$ cat src/rtl/wb_spram_arbiter.sv
// Two-master, one-slave pipelined Wishbone arbiter placed in front of a
// single-port RAM. Round-robin grant, ownership locked for a whole cyc tenure,
// and an outstanding-strobe counter that throttles the owner so no more than
// MAX_OUTSTANDING requests are ever awaiting a response.
module wb_spram_arbiter #(
    parameter int ADDR_WIDTH      = 32,
    parameter int DATA_WIDTH      = 32,
    parameter int MAX_OUTSTANDING = 2
) (
    input  logic                    clk,
    input  logic                    rst_n,

    input  logic                    m0_cyc,
    input  logic                    m0_stb,
    input  logic                    m0_we,
    input  logic [ADDR_WIDTH-1:0]   m0_adr,
    input  logic [DATA_WIDTH/8-1:0] m0_sel,
    input  logic [DATA_WIDTH-1:0]   m0_dat_w,
    output logic [DATA_WIDTH-1:0]   m0_dat_r,
    output logic                    m0_ack,
    output logic                    m0_err,
    output logic                    m0_stall,

    input  logic                    m1_cyc,
    input  logic                    m1_stb,
    input  logic                    m1_we,
    input  logic [ADDR_WIDTH-1:0]   m1_adr,
    input  logic [DATA_WIDTH/8-1:0] m1_sel,
    input  logic [DATA_WIDTH-1:0]   m1_dat_w,
    output logic [DATA_WIDTH-1:0]   m1_dat_r,
    output logic                    m1_ack,
    output logic                    m1_err,
    output logic                    m1_stall,

    output logic                    s_cyc,
    output logic                    s_stb,
    output logic                    s_we,
    output logic [ADDR_WIDTH-1:0]   s_adr,
    output logic [DATA_WIDTH/8-1:0] s_sel,
    output logic [DATA_WIDTH-1:0]   s_dat_w,
    input  logic [DATA_WIDTH-1:0]   s_dat_r,
    input  logic                    s_ack,
    input  logic                    s_err,
    input  logic                    s_stall
);

    localparam int CNT_WIDTH = $clog2(MAX_OUTSTANDING + 1);

    typedef enum logic [1:0] {
        IDLE = 2'd0,
        OWN0 = 2'd1,
        OWN1 = 2'd2
    } state_t;

    state_t               state;
    state_t               state_next;
    logic                 last_grant;
    logic                 last_grant_next;
    logic [CNT_WIDTH-1:0] outstanding;
    logic [CNT_WIDTH-1:0] outstanding_next;
    logic                 full;
    logic                 accept;
    logic                 resp;

    assign full   = (outstanding == CNT_WIDTH'(MAX_OUTSTANDING));
    assign accept = s_stb & ~s_stall;
    assign resp   = s_ack | s_err;

    // Read data is broadcast; only the owner's ack qualifies it.
    assign m0_dat_r = s_dat_r;
    assign m1_dat_r = s_dat_r;

    // State, round-robin pointer and outstanding counter registers.
    always_ff @(posedge clk or negedge rst_n) begin
        if (!rst_n) begin
            state       <= IDLE;
            last_grant  <= 1'b1;
            outstanding <= '0;
        end else begin
            // NOTE: non-blocking assignments so every register samples the
            // pre-edge values of the others, independent of statement order.
            state       <= state_next;
            last_grant  <= last_grant_next;
            outstanding <= outstanding_next;
        end
    end

    // Next-state: arbitrate from IDLE, hold ownership until the owner drops cyc.
    always_comb begin
        // NOTE: defaults first so every path assigns every output; a missing
        // branch would otherwise infer a latch.
        state_next      = state;
        last_grant_next = last_grant;
        unique case (state)
            IDLE: begin
                if (m0_cyc && (!m1_cyc || last_grant)) begin
                    state_next      = OWN0;
                    last_grant_next = 1'b0;
                end else if (m1_cyc) begin
                    state_next      = OWN1;
                    last_grant_next = 1'b1;
                end
            end
            OWN0:    if (!m0_cyc) state_next = IDLE;
            OWN1:    if (!m1_cyc) state_next = IDLE;
            default: state_next = IDLE;
        endcase
    end

    // Outstanding count: cleared whenever no tenure is active or one is ending,
    // so responses to an aborted cycle can never be credited to the next owner.
    always_comb begin
        outstanding_next = outstanding;
        if (state == IDLE || state_next == IDLE) begin
            outstanding_next = '0;
        end else if (accept && !(resp && outstanding != '0)) begin
            outstanding_next = outstanding + 1'b1;
        end else if (!accept && resp && outstanding != '0) begin
            outstanding_next = outstanding - 1'b1;
        end
    end

    // Output decode: forward the owner to the slave, park the other master.
    always_comb begin
        s_cyc    = 1'b0;
        s_stb    = 1'b0;
        s_we     = 1'b0;
        s_adr    = '0;
        s_sel    = '0;
        s_dat_w  = '0;
        m0_ack   = 1'b0;
        m0_err   = 1'b0;
        m0_stall = 1'b1;
        m1_ack   = 1'b0;
        m1_err   = 1'b0;
        m1_stall = 1'b1;
        unique case (state)
            OWN0: begin
                s_cyc    = m0_cyc;
                s_stb    = m0_stb & ~full;
                s_we     = m0_we;
                s_adr    = m0_adr;
                s_sel    = m0_sel;
                s_dat_w  = m0_dat_w;
                m0_stall = s_stall | full;
                m0_ack   = s_ack;
                m0_err   = s_err;
            end
            OWN1: begin
                s_cyc    = m1_cyc;
                s_stb    = m1_stb & ~full;
                s_we     = m1_we;
                s_adr    = m1_adr;
                s_sel    = m1_sel;
                s_dat_w  = m1_dat_w;
                m1_stall = s_stall | full;
                m1_ack   = s_ack;
                m1_err   = s_err;
            end
            default: ;
        endcase
    end

endmodule

$ cat config.mk
export PLATFORM = ihp-sg13g2
export DESIGN_NAME = wb_spram_arbiter
export DESIGN_NICKNAME = d
export VERILOG_FILES = /design/src/rtl/wb_spram_arbiter.sv
export SDC_FILE = /design/constraint.sdc
export NUM_CORES = 1
export LEC_CHECK = 0
export ABC_AREA = 1
export BUFFER_PORTS_ARGS = -buffer_cell sg13g2_buf_2
export CORE_ASPECT_RATIO = 0.75
export CORE_MARGIN = 20
export CORE_UTILIZATION = 27
export DETAILED_ROUTE_END_ITERATION = 7
export PLACE_DENSITY = 0.79
export SYNTH_ARGS = -nofsm -noshare
export SYNTH_HDL_FRONTEND = slang
export SYNTH_SLANG_ARGS = --single-unit
$ cat constraint.sdc
create_clock -name clk -period 0.85 [get_ports clk]
set_input_delay 0.0425 -clock clk [delete_from_list [all_inputs] [get_ports clk]]
set_output_delay 0.0425 -clock clk [all_outputs]
set_load 0.01 [all_outputs]
==> impl_metrics.json, run 1 <==
{
  "seqPwrFrac_pct": 13.3,
  "ys_warn_count": 1,
  "dr_total_vias": 2583,
  "p_comb_share_pct": 80.7,
  "grt_pass1_wl_mm": 17.98,
  "io_pins": 320,
  "end_kind": "primary output",
  "swShare_pct": 38.84,
  "chipWidth_microns": 156.8,
  "clkTransAtPathRegs_ns": 0.03,
  "final.setup.tns_ns": -7.578,
  "skew_ns": 0.0001315,
  "finalHoldViolations": 0,
  "cts_max_path_buffers": 2,
  "cap_violations": 0,
  "netlist_instances": 346,
  "final_util_pct": 57.84,
  "core_area_sq_um": 9700,
  "grt_antenna_before_repair": 0,
  "synth-seq-cells": 5,
  "maxSlewHeadroom_pct": 92.38,
  "postRouteAntennaNets": 0,
  "htree_levels": 1,
  "setup_viol": 78,
  "path_class": "reg2out",
  "worst_setup_path_start_kind": "flip-flop",
  "grt_use_total_pct": 8.230,
  "power_leakage_uw": 0.3086,
  "pre_cts_ws_ns": -0.1106,
  "switchingPower_uw": 1286,
  "nets": 731,
  "viasPerCell": 4.688,
  "insertion_delay_ns": 0.16,
  "timing.fmax_mhz": 1002,
  "cp_top_family": "buffers and inverters",
  "yosysSeqAreaShare_pct": 8.864,
  "fp.dieArea_sq_um": 20010,
  "critPathArrivalTime_ns": 0.96,
  "power.internal_uw": 2024,
  "final_cell_mix": "235 x buf_2, 79 x inv_1, 69 x o21ai_1",
  "fin_crit_ns": 0.9984,
  "numCtsBuffers": 3,
  "worstMarginPinSlew_ns": 0.1912,
  "violations": "setup timing",
  "dr.pass1.iters": 4,
  "yosysTopAreaCell": "o21ai_1",
  "mappedNetlistArea_sq_um": 2763,
  "vdd_drop_max_uv": 7852,
  "wl_per_cell_microns": 24.95,
  "start_util_pct": 28.49,
  "synth_nets": 525,
  "drt-total-wl_mm": 13.75,
  "cts_hold_buf": 0,
  "crit_chain": "inv_4, nand2_2, buf_8, buf_16, buf_2, o21ai_1, buf_2",
  "period_share_pct": 117.5,
  "slowest_delay_ns": 0.19,
  "fill_cells": 582,
  "area_growth_pct": 103.0,
  "die_y_microns": 127.6,
  "rsz0062_at_grt": "true",
  "power.share.clock_pct": 6.0,
  "outcome": "complete, but fails checks",
  "globalplace.congestion": 0.6200,
  "drv_slew": 0,
  "cp_common_cell": "buf_2",
  "synth_top_cell_area_share_pct": 22.65,
  "hpwl_mm": 11.87,
  "fanout_violations": 0,
  "cts.sinks": 5,
  "ys_types": 19,
  "first_iter_violations": 124,
  "drive_gt1_share_pct": 59.89,
  "grt_max_degree": 9,
  "cts_tree": "built",
  "portBuffers": 223,
  "gr-total-overflow": 0,
  "hold_class": "in2async",
  "core.rowCount": 22,
  "ys_top_cells_by_area": "o21ai_1 23%, nand2_1 22%, buf_1 21%",
  "p_per_area_nw_per_um2": 590.1,
  "setup_ws_ns": -0.1484,
  "cts-root-buf": "buf_4",
  "slowest_stage": "dfrbpq_2",
  "grt_pass1_vias": 2482,
  "nWellTaps": 0,
  "layout_commonest_cell": "buf_2",
  "required_ns": 0.81,
  "cp_max_fo": 6,
  "remaining_drc_errors": 0,
  "diodes": 0,
  "worstPathBufferInverterCount": 5,
  "synth_area_per_cell_sq_um": 7.987
}
-- registers in the layout (all words and copies together), names as in the netlist --
signal and cells:
last_grant 1, outstanding 2, state 2
-- power by group through the flow --
stage	combinational [uW]	sequential, uW	clock (uW)
5_1_grt	2860	443	214
3_3_place_gp	1910	444	0
4_1_cts	2310	439	201
2_1_floorplan	938	445	0
3_5_place_dp	1960	446	0
6_report	2670	440	199
-- worst register-to-register path, stage by stage, from the launching register on --
cell,delay [ns]
dfrbpq_2,0.20
buf_2,0.10
nand3_1,0.09
nand2_2,0.06
nand4_1,0.18
a21oi_2,0.11
nand2_1,0.07
nand2_1,0.03
-- per-stage QoR --
step	instances	area, sq um	hold WS, ns	power (uW)
4_1_cts	545	5144	0.08505	2947
5_1_grt	551	5610	0.08519	3512
2_1_floorplan	346	2787	0.1395	1384
3_3_place_gp	534	4663	0.08505	2354
3_5_place_dp	534	4663	0.08505	2406
6_report	551	5610	0.08501	3310
-- worst paths after layout --
path	depth (start not counted)	slack, ns	end	from
worst max-delay path	7	-0.15	s_adr[1]	state[0]
worst min-delay path	1	0.09	state[0]	rst_n
worst max register to register	7	-0.12	outstanding[1]	state[0]
worst min register to register	2	0.35	last_grant	last_grant
max in group asynchronous	1	0.74	outstanding[1]	rst_n
min in group clk	0	0.09	m0_dat_r[31]	s_dat_r[31]
-- cell usage after synthesis --
master	n
nand2_1	82
inv_1	80
buf_1	79
o21ai_1	69
nor2_1	10
dfrbpq_1	5
nand4_1	4
a21oi_1	3
nand3_1	3
nand2b_1	2
a22oi_1	1
and2_1	1
buf_4	1
inv_2	1
inv_4	1
nand2_2	1
nor2b_2	1
nor3_1	1
xnor2_1	1
-- repair_timing --
item / 4_1_cts / 5_1_grt
hold endpoints to repair: 0 / 0
pin swaps: 7 / 10
setup endpoints to repair: 78 / 79
setup buffers: 7 / 6
cloned: 0 / 0
gates resized for setup: 64 / 54
-- layer usage --
| layer | part of all wire, % | wire length, microns | track usage, % | vias to the layer above |
|---|---|---|---|---|
| Metal5 | 0 | 0 | 0 | - |
| Metal4 | 2.2 | 297 | 0.04669 | 0 |
| Metal3 | 43 | 5909 | 13.07 | 59 |
| Metal2 | 55 | 7542 | 20.73 | 1144 |
| Metal1 | - | - | - | 1380 |
-- logic make-up after synthesis --
kind of cell           share of synthesized area (%)
buffers and inverters                          37.69
AND/OR/NAND/NOR                                28.89
AO/OA/AOI/OAI                                  24.03
flip-flops                                     8.864
XOR/XNOR                                      0.5253
-- final cells by class --
type	count	area [sq um]	area share [%]
clock buffers	3	43.55	0.7762
clock inverters	1	5.443	0.09702
inverters	82	457.2	8.150
multi-input cells	179	1680	29.95
flip-flops and latches	5	250.4	4.463
repair buffers	281	3173	56.57
(Power assumes the default switching activity.)
==> run 2: changes to the inputs <==
CORE_MARGIN = unset   (was 20)
SKIP_LAST_GASP = 1   (was unset)
==> impl_metrics.json, run 2 (same netlist as run 1, synthesis figures left out) <==
{
  "fin_hold_ws_ns": 0.08501,
  "fp.dieArea_sq_um": 18610,
  "gr-total-overflow": 0,
  "p_per_area_nw_per_um2": 600.9,
  "required_ns": 0.81,
  "htree_levels": 1,
  "cap_violations": 0,
  "die_y_microns": 122.6,
  "wl_metal3_mm": 6.104,
  "cts_tree": "built",
  "core_area_sq_um": 9660,
  "cts_max_path_buffers": 2,
  "worstMarginPinSlew_ns": 0.1709,
  "swShare_pct": 38.30,
  "r2r_start": "state[1]",
  "diodes": 0,
  "fill_cells": 542,
  "crit_chain": "inv_4, nor2_2, buf_8, buf_16, buf_16, nand2_2, o21ai_1, buf_2",
  "drt-total-wl_mm": 13.78,
  "numCtsBuffers": 3,
  "skew_ns": 0.0005111,
  "slowest_delay_ns": 0.20,
  "critPathArrivalTime_ns": 0.99,
  "power.share.clock_pct": 5.6,
  "crit_end": "s_adr[3]",
  "postRouteAntennaNets": 0,
  "dr_total_vias": 2644,
  "crit_start": "state[0]",
  "worst_setup_path_start_kind": "flip-flop",
  "rr_worst_depth": 9,
  "cp_top_family": "buffers and inverters",
  "viasPerCell": 4.764,
  "violations": "setup timing",
  "switchingPower_uw": 1308,
  "drive_gt1_share_pct": 56.58,
  "wl_per_cell_microns": 24.83,
  "outcome": "complete, but fails checks",
  "setup_viol": 79,
  "fanout_violations": 0,
  "r2r_end": "outstanding[1]",
  "rrSetupSlack_ns": -0.15,
  "start_util_pct": 28.61,
  "finalHoldViolations": 0,
  "hold_class": "in2out",
  "metal4_length_microns": 328,
  "first_iter_violations": 119,
  "drv_slew": 0,
  "hpwl_mm": 11.56,
  "worstPathBufferInverterCount": 5,
  "seqPwrFrac_pct": 13.0,
  "setup_ws_ns": -0.1806,
  "largestRegisters": "outstanding (2), state (2), last_grant (1)",
  "critical_path_depth": 8,
  "grt_pass1_wl_mm": 18.55,
  "portBuffers": 223,
  "cts.sinks": 5,
  "insertion_delay_ns": 0.16,
  "wirelength_metal2_mm": 7.347,
  "cp_max_fo": 8,
  "end_kind": "primary output",
  "grt_max_degree": 9,
  "chipWidth_microns": 151.8,
  "globalplace.congestion": 0.6350,
  "final_cell_mix": "230 x buf_2, 79 x inv_1, 69 x o21ai_1",
  "layout_commonest_cell": "buf_2",
  "power_leakage_uw": 0.3107,
  "power.internal_uw": 2106,
  "vdd_drop_max_uv": 11010,
  "nWellTaps": 0,
  "final.setup.tns_ns": -8.994,
  "final_util_pct": 58.81,
  "period_share_pct": 121.2,
  "clkTransAtPathRegs_ns": 0.03,
  "fin_crit_ns": 1.031,
  "grt_antenna_before_repair": 0,
  "core.rowCount": 22,
  "cts-root-buf": "buf_4",
  "area_growth_pct": 105.6,
  "rsz0062_at_grt": "true",
  "grt_pass1_vias": 2586,
  "io_pins": 320,
  "p_comb_share_pct": 81.4,
  "pre_cts_ws_ns": -0.2049,
  "remaining_drc_errors": 0,
  "grt_use_total_pct": 8.775,
  "cp_common_cell": "buf_16",
  "dr.pass1.iters": 4,
  "nets": 735,
  "timing.fmax_mhz": 970.3,
  "slowest_stage": "dfrbpq_2",
  "path_class": "reg2out",
  "maxSlewHeadroom_pct": 93.18
}
## run 2: changes by cell type in the layout (fill, tap and decap cells not counted), moves of 3 or more
| cell | delta |
|---|---|
| nand2_1 | +16 |
| buf_8 | +3 |
| nand2_2 | -16 |
| buf_1 | +6 |
| buf_2 | -5 |
## run 2: worst register-to-register path: cells and delay by family (launching register included)
family                 cells  stage delay (ns)
AND/OR/NAND/NOR            5             0.35
flip-flops                 1             0.21
buffers and inverters      4             0.32
## run 2: repair_timing
item                       in CTS  in global routing
setup buffers                   6                 13
pin swaps                       7                 20
setup endpoints to repair      78                 80
hold buffers                    0                  0
resized for setup              40                 80
## run 2: power by group through the flow
| stage | Sequential, uW | Clock (uW) | Combinational [uW] |
|---|---|---|---|
| final | 442 | 191 | 2780 |
| after global placement | 446 | 0 | 1850 |
| after global routing | 445 | 213 | 2980 |
| after CTS | 440 | 197 | 2140 |
| after detailed placement | 449 | 0 | 1890 |
| after floorplan | 445 | 0 | 938 |
## run 2: per-layer routing
layer	vias up	GRT usage [%]	share of wire, %
Metal1	1392	-	-
Metal2	1204	21.09	53
Metal3	48	14.73	44
Metal4	0	0	2.4
Metal5	-	0	0
## run 2: metrics by stage
stage	total power [uW]	cells	cell area (sq um)
6_report	3414	555	5681
3_5_place_dp	2339	533	4603
3_3_place_gp	2296	531	4589
4_1_cts	2773	542	4928
2_1_floorplan	1384	346	2787
5_1_grt	3637	555	5681
## run 2: layout make-up
type	instances	area, sq um	area share, %
Multi-Input combinational cell	179	1629	28.68
Inverter	82	479.0	8.432
Clock inverter	1	5.443	0.09582
Sequential cell	5	250.4	4.408
Timing Repair Buffer	285	3273	57.62
Clock buffer	3	43.55	0.7665
## run 2: worst min path at each step
stage / from / endpoint / slack [ns] / cells past startpoint
finish: s_dat_r[12] / m0_dat_r[12] / 0.09 / 0
global route: s_dat_r[21] / m1_dat_r[21] / 0.09 / 0
CTS: s_dat_r[11] / m0_dat_r[11] / 0.09 / 0
detailed placement: s_dat_r[11] / m0_dat_r[11] / 0.09 / 0
global placement: s_dat_r[11] / m0_dat_r[11] / 0.09 / 0
floorplan: rst_n / last_grant / 0.14 / 0
==> run 3: changes to the inputs <==
CORE_MARGIN = 25   (was unset)
CTS_CLUSTER_SIZE = 5   (was unset)
==> impl_metrics.json, run 3 (same netlist as run 1, synthesis figures left out) <==
{
  "cp_max_fo": 7,
  "start_util_pct": 28.61,
  "io_pins": 320,
  "drt-total-wl_mm": 15.19,
  "dr_total_vias": 2624,
  "grt_antenna_before_repair": 0,
  "nWellTaps": 0,
  "end_kind": "primary output",
  "cap_violations": 0,
  "cts.sinks": 5,
  "area_growth_pct": 109.1,
  "drive_gt1_share_pct": 60.94,
  "hpwl_mm": 12.73,
  "largestRegisters": "outstanding (2), state (2), last_grant (1)",
  "viasPerCell": 4.745,
  "pre_cts_ws_ns": -0.09503,
  "final_cell_mix": "228 x buf_2, 78 x inv_1, 69 x o21ai_1",
  "grt_pass1_wl_mm": 20.37,
  "worstMarginPinSlew_ns": 0.1343,
  "grt_pass1_vias": 2654,
  "worst_setup_path_start_kind": "flip-flop",
  "wl_per_cell_microns": 27.46,
  "remaining_drc_errors": 0,
  "fanout_violations": 0,
  "core_area_sq_um": 9660,
  "finalHoldViolations": 0,
  "numCtsBuffers": 3,
  "outcome": "complete, but fails checks",
  "nets": 733,
  "power_leakage_uw": 0.3073,
  "critPathArrivalTime_ns": 0.99,
  "insertion_delay_ns": 0.16,
  "metal4_length_microns": 343,
  "clkTransAtPathRegs_ns": 0.03,
  "first_iter_violations": 150,
  "rsz0062_at_grt": "true",
  "required_ns": 0.81,
  "postRouteAntennaNets": 0,
  "globalplace.congestion": 0.6163,
  "dpl.cell_count": 530,
  "path_class": "reg2out",
  "cts_max_path_buffers": 2,
  "portBuffers": 223,
  "htree_levels": 1,
  "fin_crit_ns": 1.036,
  "skew_ns": 0.001527,
  "layout_commonest_cell": "buf_2",
  "period_share_pct": 121.9,
  "cts_tree": "built",
  "p_per_area_nw_per_um2": 600.9,
  "fin_cells": 553,
  "gr-total-overflow": 0,
  "vdd_drop_max_uv": 4787,
  "wirelength_metal2_mm": 8.530,
  "setup_ws_ns": -0.1859,
  "grt_use_total_pct": 7.993,
  "die_y_microns": 137.6,
  "wl_metal3_mm": 6.313,
  "diodes": 0,
  "grt_max_degree": 9,
  "cts-root-buf": "buf_4",
  "timing.fmax_mhz": 965.4,
  "core.rowCount": 22,
  "maxSlewHeadroom_pct": 94.64,
  "dr.pass1.iters": 4,
  "fp.dieArea_sq_um": 22960,
  "chipWidth_microns": 166.8,
  "violations": "setup timing",
  "drv_slew": 0,
  "hold_class": "in2out",
  "final.setup.tns_ns": -9.501,
  "setup_viol": 77
}
==> run 3: changes by cell type in the layout (fill, tap and decap cells not counted), sizes merged <==
cell / delta
buf: -2
==> run 3: area by class of cell <==
cell class | count | area (sq um)
Multi-Input combinational cell | 179 | 1713
Clock buffer | 3 | 43.55
Clock inverter | 1 | 5.443
Inverter | 82 | 462.7
Timing Repair Buffer | 283 | 3302
Sequential cell | 5 | 250.4
Fill cell | 532 | 3883
==> run 3: through the flow <==
step                hold slack, ns  utilization, %  instance area [sq um]  power (uW)
finish                     0.08501           59.80                   5777        3471
global route               0.08511           59.80                   5777        3699
CTS                        0.08505           54.81                   5294        3082
detailed placement         0.08505           47.80                   4618        2384
global placement           0.08505           47.80                   4618        2347
floorplan                   0.1395               -                   2787        1384
==> run 3: final timing paths <==
| kind | from | slack [ns] | cells past startpoint | to |
|---|---|---|---|---|
| worst max-delay path | state[0] | -0.19 | 8 | s_dat_w[2] |
| worst min-delay path | s_dat_r[21] | 0.09 | 0 | m1_dat_r[21] |
| worst max register to register | state[0] | -0.16 | 9 | outstanding[0] |
| worst min register to register | last_grant | 0.31 | 2 | state[1] |
| max in group asynchronous | rst_n | 0.73 | 1 | last_grant |
| min in group asynchronous | rst_n | 0.10 | 1 | state[0] |
==> run 3: worst max-delay path, stage by stage (launching register included) <==
cell and delay, ns:
dfrbpq_2 0.20, inv_4 0.03, nor2_2 0.10, buf_8 0.13, buf_8 0.08, buf_8 0.07, nand2_2 0.04, o21ai_1 0.05
buf_2 0.12
==> run 3: metal layers <==
metal | vias to the layer above | track usage, % | share of wire [%]
Metal5 | - | 0 | 0
Metal4 | 0 | 0.03831 | 2.3
Metal3 | 51 | 12.62 | 42
Metal2 | 1185 | 20.13 | 56
Metal1 | 1388 | - | -
==> run 3: power by group <==
part	switching, uW	internal (uW)
sequential	33.1	413
combinational	1250	1590
clock	63.1	132
==> run 3: timing repair <==
item	in CTS	in global routing
setup endpoints to repair	78	79
setup buffers	15	11
resized for setup	71	72
hold buffers	0	0
pin swaps	10	16
